[src/rtl/mux2x1_8_rr.sv]
// -----------------------------------------------------------------------------
// mux2x1_8_rr
//
// Two-input round-robin merging mux with a small FIFO behind each input.
// Two independent push streams (in0, in1) are buffered and then merged onto
// one registered output stream. Each output word is tagged with its source
// index so a downstream 1x2 demux can route it back by select.
//
// Ports
//   clk         single clock, rising-edge active
//   reset       asynchronous, active-high; clears pointers, counts, prio and
//               all outputs immediately
//   in0, in1    DATA_W-bit words for input 0 / input 1
//   valid_in    [1:0] bit i qualifies in<i> for a push this cycle
//   stall       downstream not ready; freezes output and arbitration
//   out         registered merged word
//   valid_out   out holds a new word this cycle
//   select_out  source index of out
//   full        [1:0] bit i high while FIFO i holds DEPTH words
//   overflow    [1:0] one-cycle pulse: push on input i was dropped (FIFO full)
//
// Handshake semantics
//   Input side has no backpressure: a word is taken whenever valid_in[i] is
//   high and full[i] is low; otherwise it is dropped and overflow[i] pulses
//   on the following cycle. Output side: a word is transferred at an edge
//   where stall is low and a grant is made; at that edge out/select_out load
//   the word and valid_out goes high. While stall is high, out, select_out
//   and valid_out hold and nothing is popped, so the downstream sees a
//   frozen output. A low valid_out with stall low means no word this cycle.
//
// Parameters
//   DATA_W  word width (default 8)
//   DEPTH   words per input FIFO (default 4); must be a power of two >= 2 so
//           the pointers wrap naturally at their bit width
// -----------------------------------------------------------------------------

// -----------------------------------------------------------------------------
// mux2x1_8_rr_fifo
//
// Single-clock FIFO with registered occupancy count. Full and empty are
// decoded from the registered count only, so a word written into an empty
// FIFO becomes visible as non-empty one cycle after its write edge.
//
// Ports
//   clk, reset  clock and asynchronous active-high reset
//   push_i      write data_i at the write pointer (caller guarantees !full_o)
//   data_i      word to write
//   pop_i       advance the read pointer (caller guarantees !empty_o)
//   head_o      word at the read pointer
//   empty_o     count == 0
//   full_o      count == DEPTH
// -----------------------------------------------------------------------------
module mux2x1_8_rr_fifo #(
  parameter int DATA_W = 8,
  parameter int DEPTH  = 4
) (
  input  logic              clk,
  input  logic              reset,
  input  logic              push_i,
  input  logic [DATA_W-1:0] data_i,
  input  logic              pop_i,
  output logic [DATA_W-1:0] head_o,
  output logic              empty_o,
  output logic              full_o
);

  localparam int PTR_W = $clog2(DEPTH);
  localparam int CNT_W = PTR_W + 1;

  logic [DATA_W-1:0] mem_q [DEPTH];
  logic [PTR_W-1:0]  wr_ptr_q, wr_ptr_d;
  logic [PTR_W-1:0]  rd_ptr_q, rd_ptr_d;
  logic [CNT_W-1:0]  count_q,  count_d;

  // Storage carries no reset: after a reset the pointers and count are zero,
  // so any old contents are unreachable until overwritten.
  always_ff @(posedge clk) begin
    if (push_i) begin
      mem_q[wr_ptr_q] <= data_i;
    end
  end

  always_comb begin
    wr_ptr_d = wr_ptr_q;
    rd_ptr_d = rd_ptr_q;
    count_d  = count_q;

    if (push_i) begin
      wr_ptr_d = wr_ptr_q + 1'b1;
    end
    if (pop_i) begin
      rd_ptr_d = rd_ptr_q + 1'b1;
    end

    // Simultaneous push and pop leaves the occupancy unchanged.
    case ({push_i, pop_i})
      2'b10:   count_d = count_q + 1'b1;
      2'b01:   count_d = count_q - 1'b1;
      default: count_d = count_q;
    endcase
  end

  always_ff @(posedge clk or posedge reset) begin
    if (reset) begin
      wr_ptr_q <= '0;
      rd_ptr_q <= '0;
      count_q  <= '0;
    end else begin
      wr_ptr_q <= wr_ptr_d;
      rd_ptr_q <= rd_ptr_d;
      count_q  <= count_d;
    end
  end

  assign head_o  = mem_q[rd_ptr_q];
  assign empty_o = (count_q == '0);
  assign full_o  = (count_q == CNT_W'(DEPTH));

endmodule

// -----------------------------------------------------------------------------
// Top level: two FIFOs, a 1-bit round-robin arbiter and the output register.
// -----------------------------------------------------------------------------
module mux2x1_8_rr #(
  parameter int DATA_W = 8,
  parameter int DEPTH  = 4
) (
  input  logic              clk,
  input  logic              reset,
  input  logic [DATA_W-1:0] in0,
  input  logic [DATA_W-1:0] in1,
  input  logic [1:0]        valid_in,
  input  logic              stall,
  output logic [DATA_W-1:0] out,
  output logic              valid_out,
  output logic              select_out,
  output logic [1:0]        full,
  output logic [1:0]        overflow
);

  // ---------------------------------------------------------------------------
  // Input FIFOs
  // ---------------------------------------------------------------------------
  logic [1:0]        push;
  logic [1:0]        pop;
  logic [1:0]        empty;
  logic [1:0]        full_w;
  logic [DATA_W-1:0] head0;
  logic [DATA_W-1:0] head1;

  // Full blocks a write even when the same FIFO is popped this cycle; full is
  // a registered-count decode so this never depends on the pop decision.
  assign push = valid_in & ~full_w;

  mux2x1_8_rr_fifo #(
    .DATA_W (DATA_W),
    .DEPTH  (DEPTH)
  ) u_fifo0 (
    .clk     (clk),
    .reset   (reset),
    .push_i  (push[0]),
    .data_i  (in0),
    .pop_i   (pop[0]),
    .head_o  (head0),
    .empty_o (empty[0]),
    .full_o  (full_w[0])
  );

  mux2x1_8_rr_fifo #(
    .DATA_W (DATA_W),
    .DEPTH  (DEPTH)
  ) u_fifo1 (
    .clk     (clk),
    .reset   (reset),
    .push_i  (push[1]),
    .data_i  (in1),
    .pop_i   (pop[1]),
    .head_o  (head1),
    .empty_o (empty[1]),
    .full_o  (full_w[1])
  );

  // ---------------------------------------------------------------------------
  // Arbiter
  // prio_q names the input that wins when both are non-empty. After every
  // grant it points at the other input, which gives strict alternation when
  // both FIFOs stay backlogged.
  // ---------------------------------------------------------------------------
  logic prio_q, prio_d;
  logic grant_vld;
  logic grant_idx;

  always_comb begin
    grant_vld = 1'b0;
    grant_idx = 1'b0;
    if (!stall) begin
      if (!empty[0] && !empty[1]) begin
        grant_vld = 1'b1;
        grant_idx = prio_q;
      end else if (!empty[0]) begin
        grant_vld = 1'b1;
        grant_idx = 1'b0;
      end else if (!empty[1]) begin
        grant_vld = 1'b1;
        grant_idx = 1'b1;
      end
    end
  end

  assign pop[0] = grant_vld && (grant_idx == 1'b0);
  assign pop[1] = grant_vld && (grant_idx == 1'b1);

  // ---------------------------------------------------------------------------
  // Output register next state
  // ---------------------------------------------------------------------------
  logic [DATA_W-1:0] out_q, out_d;
  logic              valid_q, valid_d;
  logic              sel_q, sel_d;
  logic [1:0]        overflow_q, overflow_d;

  always_comb begin
    prio_d     = prio_q;
    out_d      = out_q;
    valid_d    = valid_q;
    sel_d      = sel_q;
    overflow_d = valid_in & full_w;

    // Under stall everything on the output side holds, including valid.
    if (!stall) begin
      valid_d = grant_vld;
      if (grant_vld) begin
        out_d  = grant_idx ? head1 : head0;
        sel_d  = grant_idx;
        prio_d = ~grant_idx;
      end
    end
  end

  always_ff @(posedge clk or posedge reset) begin
    if (reset) begin
      prio_q     <= 1'b0;
      out_q      <= '0;
      valid_q    <= 1'b0;
      sel_q      <= 1'b0;
      overflow_q <= 2'b00;
    end else begin
      prio_q     <= prio_d;
      out_q      <= out_d;
      valid_q    <= valid_d;
      sel_q      <= sel_d;
      overflow_q <= overflow_d;
    end
  end

  assign out        = out_q;
  assign valid_out  = valid_q;
  assign select_out = sel_q;
  assign full       = full_w;
  assign overflow   = overflow_q;

endmodule

[config.mk]
export PLATFORM = asap7
export DESIGN_NAME = mux2x1_8_rr
export DESIGN_NICKNAME = d
export VERILOG_FILES = /design/src/rtl/mux2x1_8_rr.sv
export SDC_FILE = /design/constraint.sdc
export NUM_CORES = 1
export LEC_CHECK = 0
export BUFFER_PORTS_ARGS = -buffer_cell BUFx2_ASAP7_75t_R
export CORE_UTILIZATION = 64
export CORNER = TC
export CTS_BUF_LIST = BUFx8_ASAP7_75t_R
export DETAILED_ROUTE_END_ITERATION = 6
export GPL_TIMING_DRIVEN = 0
export PLACE_DENSITY = 0.86
export SYNTH_ARGS = -nofsm -noshare
export SYNTH_HDL_FRONTEND = slang
export SYNTH_HIERARCHICAL = 1
export SYNTH_MINIMUM_KEEP_SIZE = 0
export SYNTH_SLANG_ARGS = --single-unit
[constraint.sdc]
# times in ps, capacitances in fF
create_clock -name clk -period 400 [get_ports clk]
set_input_delay 40 -clock clk [delete_from_list [all_inputs] [get_ports clk]]
set_output_delay 40 -clock clk [all_outputs]
set_load 0.5 [all_outputs]
[asap7_excerpts/config.mk]
# Some lines of asap7/config.mk
# A value set with ?= is a default, which the design's own settings replace.
export DONT_USE_CELLS          = *x1p*_ASAP7* *xp*_ASAP7*
export DONT_USE_CELLS          += SDF* ICG*
export PLACE_DENSITY ?= 0.60
export MIN_ROUTING_LAYER       ?= M2
export MIN_CLK_ROUTING_LAYER   ?= M4
export MAX_ROUTING_LAYER       ?= M7
[asap7_excerpts/tech.lef]
# Some lines of asap7/lef/asap7_tech_1x_201209.lef
LAYER M1
  TYPE ROUTING ;
  DIRECTION VERTICAL ;
  PITCH 0.036 ;
  WIDTH 0.018 ;
END M1
LAYER M2
  TYPE ROUTING ;
  DIRECTION HORIZONTAL ;
  WIDTH 0.018 ;
  PITCH 0.045 0.036 ;
END M2
LAYER M3
  TYPE ROUTING ;
  DIRECTION VERTICAL ;
  PITCH 0.036 ;
  WIDTH 0.018 ;
END M3
LAYER M4
  TYPE ROUTING ;
  DIRECTION HORIZONTAL ;
  PITCH 0.048 ;
  WIDTH 0.024 ;
END M4
LAYER M5
  TYPE ROUTING ;
  DIRECTION VERTICAL ;
  PITCH 0.048 ;
  WIDTH 0.024 ;
END M5
LAYER M6
  TYPE ROUTING ;
  DIRECTION HORIZONTAL ;
  PITCH 0.064 ;
  WIDTH 0.032 ;
END M6
LAYER M7
  TYPE ROUTING ;
  DIRECTION VERTICAL ;
  PITCH 0.064 ;
  WIDTH 0.032 ;
  TYPE ROUTING ;
  DIRECTION VERTICAL ;
END M7
# Some lines of asap7/lef/asap7sc7p5t_28_R_1x_220121a.lef
SITE asap7sc7p5t
  CLASS CORE ;
  SIZE 0.054 BY 0.270 ;
END asap7sc7p5t
[asap7_excerpts/setRC.tcl]
# Some lines of asap7/setRC.tcl
# Resistance in kohm and capacitance in fF, per um of wire. Final timing uses extracted values instead.
set_layer_rc -layer M2 -resistance 4.62311E-02 -capacitance 1.84542E-01
set_layer_rc -layer M3 -resistance 3.63251E-02 -capacitance 1.53955E-01
set_layer_rc -layer M4 -resistance 2.03083E-02 -capacitance 1.89434E-01
set_layer_rc -layer M5 -resistance 1.93005E-02 -capacitance 1.71593E-01
set_layer_rc -layer M6 -resistance 1.18619E-02 -capacitance 1.76146E-01
set_layer_rc -layer M7 -resistance 1.25311E-02 -capacitance 1.47030E-01
set_wire_rc -signal -resistance 3.23151E-02 -capacitance 1.73323E-01
set_wire_rc -clock -resistance 5.13971E-02 -capacitance 1.44549E-01
[asap7_excerpts/cells.lib]
/* An excerpt, not the whole library; the values are those that the flow read. It holds, for a
   selection of cell families, the type with the most instances after synthesis. It also covers part
   of the worst setup path after synthesis. Some of that path's arcs have their delay table, in
   full. Units and nominal conditions, the same in each file, are given once. Other cells,
   attributes and tables are omitted. */
/* asap7/lib/NLDM/asap7sc7p5t_AO_RVT_TT_nldm_211120.lib.gz */
library (asap7sc7p5t_AO_RVT_TT_nldm_211120) {
  delay_model : table_lookup;
  capacitive_load_unit (1,ff);
  leakage_power_unit : "1pW";
  time_unit : "1ps";
  voltage_unit : "1V";
  input_threshold_pct_fall : 50;
  input_threshold_pct_rise : 50;
  nom_temperature : 25;
  nom_voltage : 0.7;
  output_threshold_pct_fall : 50;
  output_threshold_pct_rise : 50;
  slew_lower_threshold_pct_fall : 10;
  slew_lower_threshold_pct_rise : 10;
  slew_upper_threshold_pct_fall : 90;
  slew_upper_threshold_pct_rise : 90;
  operating_conditions (PVT_0P7V_25C) {
    process : 1;
    temperature : 25;
    voltage : 0.7;
  }
  cell (AO21x1_ASAP7_75t_R) {
    area : 0.08748;
    leakage_power () {
      value : 121.333;
    }
    pin (Y) {
      direction : output;
      function : "(A1 * A2) + (B)";
    }
    pin (A1) {
      direction : input;
      capacitance : 0.556025;
      rise_capacitance : 0.556025;
      fall_capacitance : 0.547479;
    }
    pin (A2) {
      direction : input;
      capacitance : 0.57002;
      rise_capacitance : 0.57002;
      fall_capacitance : 0.56961;
    }
    pin (B) {
      direction : input;
      capacitance : 0.570737;
      rise_capacitance : 0.56451;
      fall_capacitance : 0.570737;
    }
  }
}
/* asap7/lib/NLDM/asap7sc7p5t_INVBUF_RVT_TT_nldm_220122.lib.gz */
library (asap7sc7p5t_INVBUF_RVT_TT_nldm_211120) {
  cell (INVx1_ASAP7_75t_R) {
    area : 0.04374;
    leakage_power () {
      value : 51.1588;
    }
    pin (Y) {
      direction : output;
      function : "!A";
    }
    pin (A) {
      direction : input;
      capacitance : 0.619928;
      rise_capacitance : 0.619928;
      fall_capacitance : 0.619647;
    }
  }
}
/* asap7/lib/NLDM/asap7sc7p5t_OA_RVT_TT_nldm_211120.lib.gz */
library (asap7sc7p5t_OA_RVT_TT_nldm_211120) {
  cell (OA211x2_ASAP7_75t_R) {
    area : 0.11664;
    leakage_power () {
      value : 158.446;
    }
    pin (Y) {
      direction : output;
      function : "(A1 * B * C) + (A2 * B * C)";
    }
    pin (A1) {
      direction : input;
      capacitance : 0.488092;
      rise_capacitance : 0.483123;
      fall_capacitance : 0.488092;
    }
    pin (A2) {
      direction : input;
      capacitance : 0.516908;
      rise_capacitance : 0.516651;
      fall_capacitance : 0.516908;
    }
    pin (B) {
      direction : input;
      capacitance : 0.393812;
      rise_capacitance : 0.393812;
      fall_capacitance : 0.387549;
    }
    pin (C) {
      direction : input;
      capacitance : 0.404454;
      rise_capacitance : 0.404454;
      fall_capacitance : 0.395856;
    }
  }
}
/* asap7/lib/NLDM/asap7sc7p5t_SEQ_RVT_TT_nldm_220123.lib */
library (asap7sc7p5t_SEQ_RVT_TT_nldm_220123) {
  lu_table_template (delay_template_7x7) {
    variable_1 : input_net_transition;
    variable_2 : total_output_net_capacitance;
  }
  cell (DFFASRHQNx1_ASAP7_75t_R) {
    area : 0.37908;
    pin (QN) {
      direction : output;
      function : "IQN";
      timing () {
        related_pin : "CLK";
        timing_sense : non_unate;
        timing_type : rising_edge;
        cell_rise (delay_template_7x7) {
          index_1 ("5, 10, 20, 40, 80, 160, 320");
          index_2 ("0.72, 1.44, 2.88, 5.76, 11.52, 23.04, 46.08");
          values ( \
            "51.286, 56.4726, 65.0016, 79.1087, 103.387, 149.391, 240.437", \
            "53.0107, 58.1956, 66.7304, 80.8384, 105.117, 151.12, 242.151", \
            "56.3661, 61.5683, 70.0939, 84.197, 108.496, 154.343, 245.679", \
            "61.9452, 67.1315, 75.668, 89.7751, 114.05, 160.054, 251.087", \
            "69.8395, 75.034, 83.5705, 97.6775, 121.97, 167.944, 259.157", \
            "80.5917, 85.7686, 94.3048, 108.414, 132.658, 178.637, 269.669", \
            "94.6007, 99.7828, 108.309, 122.414, 146.703, 192.672, 283.54" \
          );
        }
      }
    }
    pin (CLK) {
      direction : input;
      capacitance : 0.462899;
      rise_capacitance : 0.462899;
      fall_capacitance : 0.461096;
    }
    pin (D) {
      direction : input;
      capacitance : 0.561679;
      rise_capacitance : 0.561679;
      fall_capacitance : 0.558755;
    }
    pin (RESETN) {
      direction : input;
      capacitance : 0.73979;
      rise_capacitance : 0.73979;
      fall_capacitance : 0.737324;
    }
    pin (SETN) {
      direction : input;
      capacitance : 1.07945;
      rise_capacitance : 1.07724;
      fall_capacitance : 1.07945;
    }
    ff (IQN,IQNN) {
      clear : "!SETN";
      clocked_on : "CLK";
      next_state : "!D";
      preset : "!RESETN";
    }
  }
  cell (DFFHQNx1_ASAP7_75t_R) {
    area : 0.2916;
    leakage_power () {
      value : 229.737;
    }
    pin (QN) {
      direction : output;
      function : "IQN";
    }
    pin (CLK) {
      direction : input;
      capacitance : 0.474736;
      rise_capacitance : 0.474467;
      fall_capacitance : 0.474736;
    }
    pin (D) {
      direction : input;
      capacitance : 0.558822;
      rise_capacitance : 0.558822;
      fall_capacitance : 0.555706;
    }
    ff (IQN,IQNN) {
      clocked_on : "CLK";
      next_state : "!D";
    }
  }
}
/* asap7/lib/NLDM/asap7sc7p5t_SIMPLE_RVT_TT_nldm_211120.lib.gz */
library (asap7sc7p5t_SIMPLE_RVT_TT_nldm_211120) {
  lu_table_template (delay_template_7x7_x1) {
    variable_1 : input_net_transition;
    variable_2 : total_output_net_capacitance;
  }
  cell (AND4x1_ASAP7_75t_R) {
    area : 0.10206;
    pin (Y) {
      direction : output;
      function : "(A * B * C * D)";
      timing () {
        related_pin : "A";
        timing_sense : positive_unate;
        timing_type : combinational;
        cell_fall (delay_template_7x7_x1) {
          index_1 ("5, 10, 20, 40, 80, 160, 320");
          index_2 ("0.72, 1.44, 2.88, 5.76, 11.52, 23.04, 46.08");
          values ( \
            "14.0248, 16.6808, 21.5421, 30.9538, 49.6513, 86.9643, 161.563", \
            "15.8828, 18.5594, 23.438, 32.8381, 51.5241, 88.8373, 163.44", \
            "19.2464, 21.9244, 26.8142, 36.2193, 54.9126, 92.2369, 166.827", \
            "23.9069, 26.7609, 31.7755, 41.256, 59.9244, 97.2911, 171.897", \
            "30.2835, 33.293, 38.4223, 47.998, 66.8123, 104.035, 178.616", \
            "38.323, 41.6614, 47.0789, 56.7233, 75.4265, 112.893, 187.542", \
            "48.457, 52.3113, 58.2418, 68.2766, 86.9692, 124.333, 199.146" \
          );
        }
      }
    }
    pin (A) {
      direction : input;
      capacitance : 0.59462;
      rise_capacitance : 0.593463;
      fall_capacitance : 0.59462;
    }
    pin (B) {
      direction : input;
      capacitance : 0.552521;
      rise_capacitance : 0.552521;
      fall_capacitance : 0.541169;
    }
    pin (C) {
      direction : input;
      capacitance : 0.549304;
      rise_capacitance : 0.549304;
      fall_capacitance : 0.53609;
    }
    pin (D) {
      direction : input;
      capacitance : 0.567779;
      rise_capacitance : 0.567779;
      fall_capacitance : 0.554802;
    }
  }
  cell (NOR2x1_ASAP7_75t_R) {
    area : 0.08748;
    leakage_power () {
      value : 82.0628;
    }
    pin (Y) {
      direction : output;
      function : "(!A * !B)";
    }
    pin (A) {
      direction : input;
      capacitance : 1.00136;
      rise_capacitance : 0.963743;
      fall_capacitance : 1.00136;
    }
    pin (B) {
      direction : input;
      capacitance : 1.01718;
      rise_capacitance : 1.01718;
      fall_capacitance : 1.01471;
    }
  }
}
# [Yosys cells after proc, flatten, opt, wreduce, memory -nomap -nowiden]
# Memory sizes are Yosys's and may differ from the RTL's.
# Cells that the tools add are included.
[word_totals] latchBits=0 n_memories=2 rom_bits=0 register_bits=27 wordCells=56 output_inout_bits=14 ramBits=64
[mem_list] name="u_fifo0.mem_q" depth=4 word_bits=8 rd=1 rd_ports_with_merged_regs=0 wr=1 line_no="70" source="logic [DATA_W-1:0] mem_q [DEPTH];"
[mem_list] name="u_fifo1.mem_q" depth=4 word_bits=8 rd=1 rd_ports_with_merged_regs=0 wr=1 line_no="70"
[classes] mux=14 reduce_logical=10 shifts=0 addsub=8 n_eq_ne=6 bitwise_logic=5 order_cmp=0 div=0 mul=0
[ops] operator="$pmux W3 S2" count=2
[ops] operator="$mux W1" count=11
[ops] operator="$add A2 B1 Y2 const B" count=4
[ops] operator="$mux W8" count=1
[ops] operator="$add A3 B1 Y3 const B" count=2
[ops] operator="$eq A3 B3 Y1 const B" count=2
[ops] operator="$logic_not A3 Y1" count=2
[ops] operator="$sub A3 B1 Y3 const B" count=2
[ops] operator="$and A2 B2 Y2" count=2
[ops] operator="$eq A2 B1 Y1 const B" count=2
[ops] operator="$eq A2 B2 Y1 const B" count=2
[ops] operator="$reduce_bool A2 Y1" count=2
[ops] operator="$logic_and A1 B1 Y1" count=3
[ops] operator="$logic_not A1 Y1" count=2
[ops] operator="$not A1 Y1" count=2
[ops] operator="$not A2 Y2" count=1
[ops] operator="$reduce_and A2 Y1" count=1

# [Longest topological paths before layout]
[depth] depth_word=9 depth_mapped=10 depth_no_buf=8

# [Modules after synthesis]
# Netlist, hierarchy kept.
[by_module_without_submodules] mod="mux2x1_8_rr_fifo" cells_each=195 seq_area_each_um2=11.985 instances=2 area_per_inst_um2=27.046
[by_module_without_submodules] mod="mux2x1_8_rr" cells_each=66 seq_area_each_um2=4.928 instances=1 area_per_inst_um2=9.696

# [Worst setup path after synthesis]
# OpenSTA, ideal clock, no wires.
[synth_timing] path_kind="reg-to-reg" from="reg u_fifo0.count_q[0]" to="reg u_fifo0.count_q[2]" path_buffers=1 t_required_ps=381.1 stages_incl_launch_ff=8 setup_slack_ps=124.0 arrival_ps=257.1 path_cell_list="DFFASRHQNx1 -> AND3x1 -> INVx1 -> OA211x2 -> BUFx6f -> AND4x1 -> AO21x1 -> XNOR2x2"
[synth_via] elab_chain_cells=9 elab_cells_between_ends=20 classes_between="2 x add/sub; 3 x eq/ne; 7 x mux; 3 x bitwise; 5 x reduce/logical"
[synth_lines] item="start, declared" line_no="73" source="logic [CNT_W-1:0] count_q, count_d;"
[synth_lines] item="start signal, assigned" line_no="111" source="count_q <= count_d;"
[synth_lines] item="$logic_not A3 Y1 *" line_no="116" source="assign empty_o = (count_q == '0);"
[synth_lines] item="net empty[0]" line_no="146" source="logic [1:0] empty;"
[synth_lines] item="$logic_not A1 Y1"
[synth_lines] item="$logic_and A1 B1 Y1" line_no="197" source="if (!empty[0] && !empty[1]) begin"
[synth_lines] item="$mux W1" line_no="197"
[synth_lines] item="$mux W1" line_no="196" source="if (!stall) begin"
[synth_lines] item="$not A1 Y1" line_no="210" source="assign pop[0] = grant_vld && (grant_idx == 1'b0);"
[synth_lines] item="$logic_and A1 B1 Y1 *" line_no="210"
[synth_lines] item="net pop[0]" line_no="145" source="logic [1:0] pop;"
[synth_lines] item="$eq A2 B1 Y1 or $eq A2 B2 Y1 (tied branches)" line_no="96" source="case ({push_i, pop_i})"
[synth_lines] item="$pmux W3 S2 or $reduce_bool A2 Y1 (tied branches)"
# Mark *: on every way through the listed nets, which the timed path passes. The rest lies on a longest branch.
# A chain may end at the register's enable or synchronous reset.

# [Worst setup path in the final report]
# Ends and elaborated chain as after synthesis.

# [Use of the excerpt's cells after synthesis]
[synth_cells_by_type] lib_cell="AO21x1" count=73 total_area_um2=6.386
[synth_cells_by_type] lib_cell="NOR2x1" count=71 total_area_um2=6.211
[synth_cells_by_type] lib_cell="DFFHQNx1" count=64 total_area_um2=18.662
[synth_cells_by_type] lib_cell="INVx1" count=48 total_area_um2=2.100
[synth_cells_by_type] lib_cell="DFFASRHQNx1" count=27 total_area_um2=10.235
[synth_cells_by_type] lib_cell="OA211x2" count=18 total_area_um2=2.100
[synth_cells_by_type] lib_cell="AND4x1" count=2 total_area_um2=0.204
[synth_cells_by_type] lib_cell="types not in the excerpt (18)" count=153 total_area_um2=17.890
[synth_cells_by_type] lib_cell="total" count=456 total_area_um2=63.788

# [Slew, load and delay along the worst setup path after synthesis]
# OpenSTA, ideal clock, no wires.
[synth_launch] path_kind="reg-to-reg" launch_clk_at_ps=0.0
[synth_path_arcs] lib_cell="DFFASRHQNx1" arc="CLK -> QN" edge_in_out="rise -> rise" input_transition_ps=0.0 load_fF=4.17 arc_delay_ps=69.6 out_arrival_ps=69.6
[synth_path_arcs] lib_cell="AND3x1" arc="B -> Y" edge_in_out="rise -> rise" input_transition_ps=50.0 load_fF=4.56 arc_delay_ps=49.1 out_arrival_ps=118.7
[synth_path_arcs] lib_cell="INVx1" arc="A -> Y" edge_in_out="rise -> fall" input_transition_ps=45.5 load_fF=0.39 arc_delay_ps=11.6 out_arrival_ps=130.3
[synth_path_arcs] lib_cell="OA211x2" arc="B -> Y" edge_in_out="fall -> fall" input_transition_ps=12.8 load_fF=1.20 arc_delay_ps=37.1 out_arrival_ps=167.4
[synth_path_arcs] lib_cell="BUFx6f" arc="A -> Y" edge_in_out="fall -> fall" input_transition_ps=14.8 load_fF=7.87 arc_delay_ps=23.0 out_arrival_ps=190.4
[synth_path_arcs] lib_cell="AND4x1" arc="A -> Y" edge_in_out="fall -> fall" input_transition_ps=13.7 load_fF=0.57 arc_delay_ps=16.6 out_arrival_ps=206.9
[synth_path_arcs] lib_cell="AO21x1" arc="B -> Y" edge_in_out="fall -> fall" input_transition_ps=8.5 load_fF=0.84 arc_delay_ps=22.2 out_arrival_ps=229.1
[synth_path_arcs] lib_cell="XNOR2x2" arc="B -> Y" edge_in_out="fall -> rise" input_transition_ps=10.7 load_fF=0.56 arc_delay_ps=27.9 out_arrival_ps=257.1
[synth_path_end] arrival_ps=257.1 t_required_ps=381.1 setup_slack_ps=124.0

==> results.md <==
* Critical R2R Capture: u_fifo0/count_q[2]
* Post-synthesis instance total at 456
* Pre-CTS setup slack at 109 ps
* Clock Skews at 3.43 ps
* Post-route ant nets at 0
* Reg2Reg Setup Slack at 104 ps
* Ys Warns at 34
* Mapped Area at 63.8 µm²
* All-Layer GR Usage at 9.19%
* Post-DR wirelength/cell at 1.72 µm
* Final WS setup at 104 ps
* R2R depth at 7
* Io pins at 35
* RSZ-0062 raised after global routing: false
* Vias in the first global route at 3840
* Starting DRC count in detailed routing at 114
* Slew Viols, Final at 0
* Reg area at 28.9 µm²
* Clock slew at reported path FFs at 18 ps
* Max Clock Freq at 3380 MHz
* Post-CTS Setup Repair Bufs at 0
* Distinct cell type count after synthesis at 25
* Worst-Margin Slew at 111 ps
* Hold depth at 2
* P&R area growth vs syn at 12.4%
* Number of diodes at 0
* CP startpoint kind: flop
* CP Buf/Inv Count at 2
* First-pass iteration count of the detailed router at 4
* Most frequent cells in the layout: 73 x AO21x1, 71 x NOR2x1, 64 x DFFHQNx1, 49 x INVx1, 36 x BUFx2
* Gp weighted congestion at 0.543
* Worst min-delay path class: in2reg
* Tcrit/Tclk final at 73.9%
* First-pass GRT wire length at 1.76 mm
* Worst-path maximum fanout at 13
* Largest net degree at the start of global routing at 15
* Crit path arrival time at 332 ps
* Hpwl dp at 761 µm
* Rel. slew slack at 65.2%
* Hold violation count in the final report at 0
* WS Path Type: reg2reg
* Cell family with most CP delay: flip-flops
* Clock Latency Late Sink at 55 ps
* Die H at 12.0 µm
* Die ar. at 144 µm²
* Cell internal pwr at 1.02 mW
* Avg Cell Area, Syn at 0.140 µm²
* Row count at 36
* Sequential fraction of the synthesis area at 45.3%
* Initial core utilization at 66.0%
* Vias at 3990
* CTS root buf: BUFx8
* Worst VDD drop at 7200 µV
* Switching power at 0.508 mW
* Nets at 546
* PwrDens at 21300 nW/µm²
* CTS Buffer Depth at 2
* Number of max-cap violations at 0
* Most common cell after layout, fill and taps aside: AO21x1
* Logic pwr share at 47.4%
* Crit path from: u_fifo0/count_q[0]
* Synth Register Bits at 91
* Reg-to-Reg Start: u_fifo0/count_q[0]
* Seq pwr share at 40.2%
* Buffers on Ports at 33
* Worst Min Path Start: valid_in[0]
* TritonCTS clock tree: done
* Min Tclk post-route at 296 ps
* Sink Count at 91
* Core region area at 96.6 µm²
* DR vias/cell at 6.63
* Slowest-stage cell, CP: DFFASRHQNx1
* Min-Delay Endpoint: overflow[0]
* Die X at 12.0 µm
* TritonCTS Buffers at 9
* Setup violations, final at 0
* Fillers at 463
* Slowest stage delay, CP at 78 ps
* P_leak at 57.7 nW
* Total congestion overflow at 0
* Net Sw Frac at 33.3%
* H-tree levels at 3
* Multi-input gate area at 27.6 µm²
* Endpoint class of the critical path: flop
* Critical Path RT at 436 ps
* Worst path cell trace: AND3x1, INVx1, OA211x2, BUFx6f, AND4x1, AO21x1, XNOR2x2
* Sum of negative setup slack at 0 ps
* Status: finished, final reports clean
* Clock Power Share at 12.4%
* DRC viols at 0
* Post_cts resized at 0
* Share of cells above drive strength 1 at 31.5%
* Final wirelength at 1.03 mm
## worst max-delay path by stage
stage                         end  slack [ps]  cells past startpoint
2_1_floorplan  u_fifo0/count_q[2]         124                      7
3_3_place_gp   u_fifo0/count_q[2]         113                      7
3_5_place_dp   u_fifo0/count_q[2]         109                      7
4_1_cts        u_fifo0/count_q[2]         105                      7
5_1_grt        u_fifo1/count_q[2]          95                      7
6_report       u_fifo0/count_q[2]         104                      7
## through the flow
| step | power, mW | instances | util (%) | instance area (µm²) | hold WS (ps) |
|---|---|---|---|---|---|
| after floorplan | 1.25 | 480 | - | 64.8 | 33.6 |
| after global placement | 1.33 | 585 | 71.8 | 69.3 | 57.2 |
| after detailed placement | 1.34 | 585 | 71.8 | 69.3 | 58.0 |
| after CTS | 1.53 | 602 | 74.2 | 71.7 | 5.72 |
| after global routing | 1.58 | 602 | 74.2 | 71.7 | 3.96 |
| final | 1.53 | 602 | 74.2 | 71.7 | 5.77 |
## cell families (layout without fill, tap and decap cells)
kind of cell | count (synthesis) | after routing | synth area share (%)
AO/OA/AOI/OAI | 135 | 135 | 21.7
XOR/XNOR | 14 | 14 | 3.52
buffers and inverters | 81 | 131 | 11.2
flip-flops | 91 | 91 | 45.3
other | 3 | 27 | 0.206
AND/OR/NAND/NOR | 132 | 132 | 18.1
## worst register-to-register path, stage delays in order (launching register included)
cell and delay, ps:
DFFASRHQNx1 78, AND3x1 54, INVx1 14, OA211x2 38
BUFx6f 24, AND4x1 19, AO21x1 23, XNOR2x2 28
## power groups by stage
| stage | Sequential, mW | Combinational, mW | Clock (mW) |
|---|---|---|---|
| 3_3_place_gp | 0.620 | 0.709 | 0 |
| 4_1_cts | 0.615 | 0.723 | 0.190 |
| 2_1_floorplan | 0.612 | 0.639 | 0 |
| 5_1_grt | 0.623 | 0.759 | 0.198 |
| 3_5_place_dp | 0.624 | 0.719 | 0 |
| 6_report | 0.614 | 0.723 | 0.189 |
## state kept, by name, summed over array words and instances, names as in the netlist, 2 cells and up
register,count
u_fifo0/wr_ptr_q,2
u_fifo1/count_q,3
u_fifo0/rd_ptr_q,2
out,8
u_fifo1/mem_q,32
u_fifo0/mem_q,32
overflow,2
u_fifo0/count_q,3
u_fifo1/rd_ptr_q,2
u_fifo1/wr_ptr_q,2
## routing by layer
layer  share of wire [%]  track usage [%]  routed length, µm  vias up
M7                     0                0                  0        -
M6                     0                0                  0        0
M2                    41             22.2                425     2159
M5                   2.4             2.72                 25        0
M3                    48             17.6                491      224
M4                   8.8             2.55                 91       21
M1                     -                -                  -     1586
## timing repair
item | in CTS | in global routing
hold endpoints to repair | 7 | 0
setup endpoints to repair | 0 | 0
hold buffers | 1 | 0
## area by class of cell
cell class / count / area share (%)
Buffer: 29 / 6.67
Clock buffer: 11 / 2.69
Clock inverter: 5 / 0.468
Inverter: 52 / 3.25
Multi-Input combinational cell: 281 / 38.6
Sequential cell: 91 / 40.3
Tap cell: 72 / 2.93
Tie cell: 27 / 1.65
Timing Repair Buffer: 34 / 3.46
## cells in the mapped netlist
cell type     n  area, µm²
AND2x2       13       1.14
AND3x1       14       1.22
AND4x1        2      0.204
AO21x1       73       6.39
AO21x2       14       1.43
AO221x2       7       1.12
AOI211x1      1      0.175
AOI21x1       1      0.117
AOI221x1      1      0.204
BUFx12f       8       2.10
BUFx2         2      0.146
BUFx3         4      0.350
BUFx6f       15       2.19
DFFASRHQNx1  27       10.2
DFFHQNx1     64       18.7
INVx1        48       2.10
INVx2         4      0.233
NAND2x1      16       1.40
NOR2x1       71       6.21
OA211x2      18       2.10
OA21x2        3      0.306
OAI21x1      17       1.98
OR2x2        16       1.40
TIEHIx1       3      0.131
XNOR2x2      14       2.25
(Power assumes the default switching activity.)
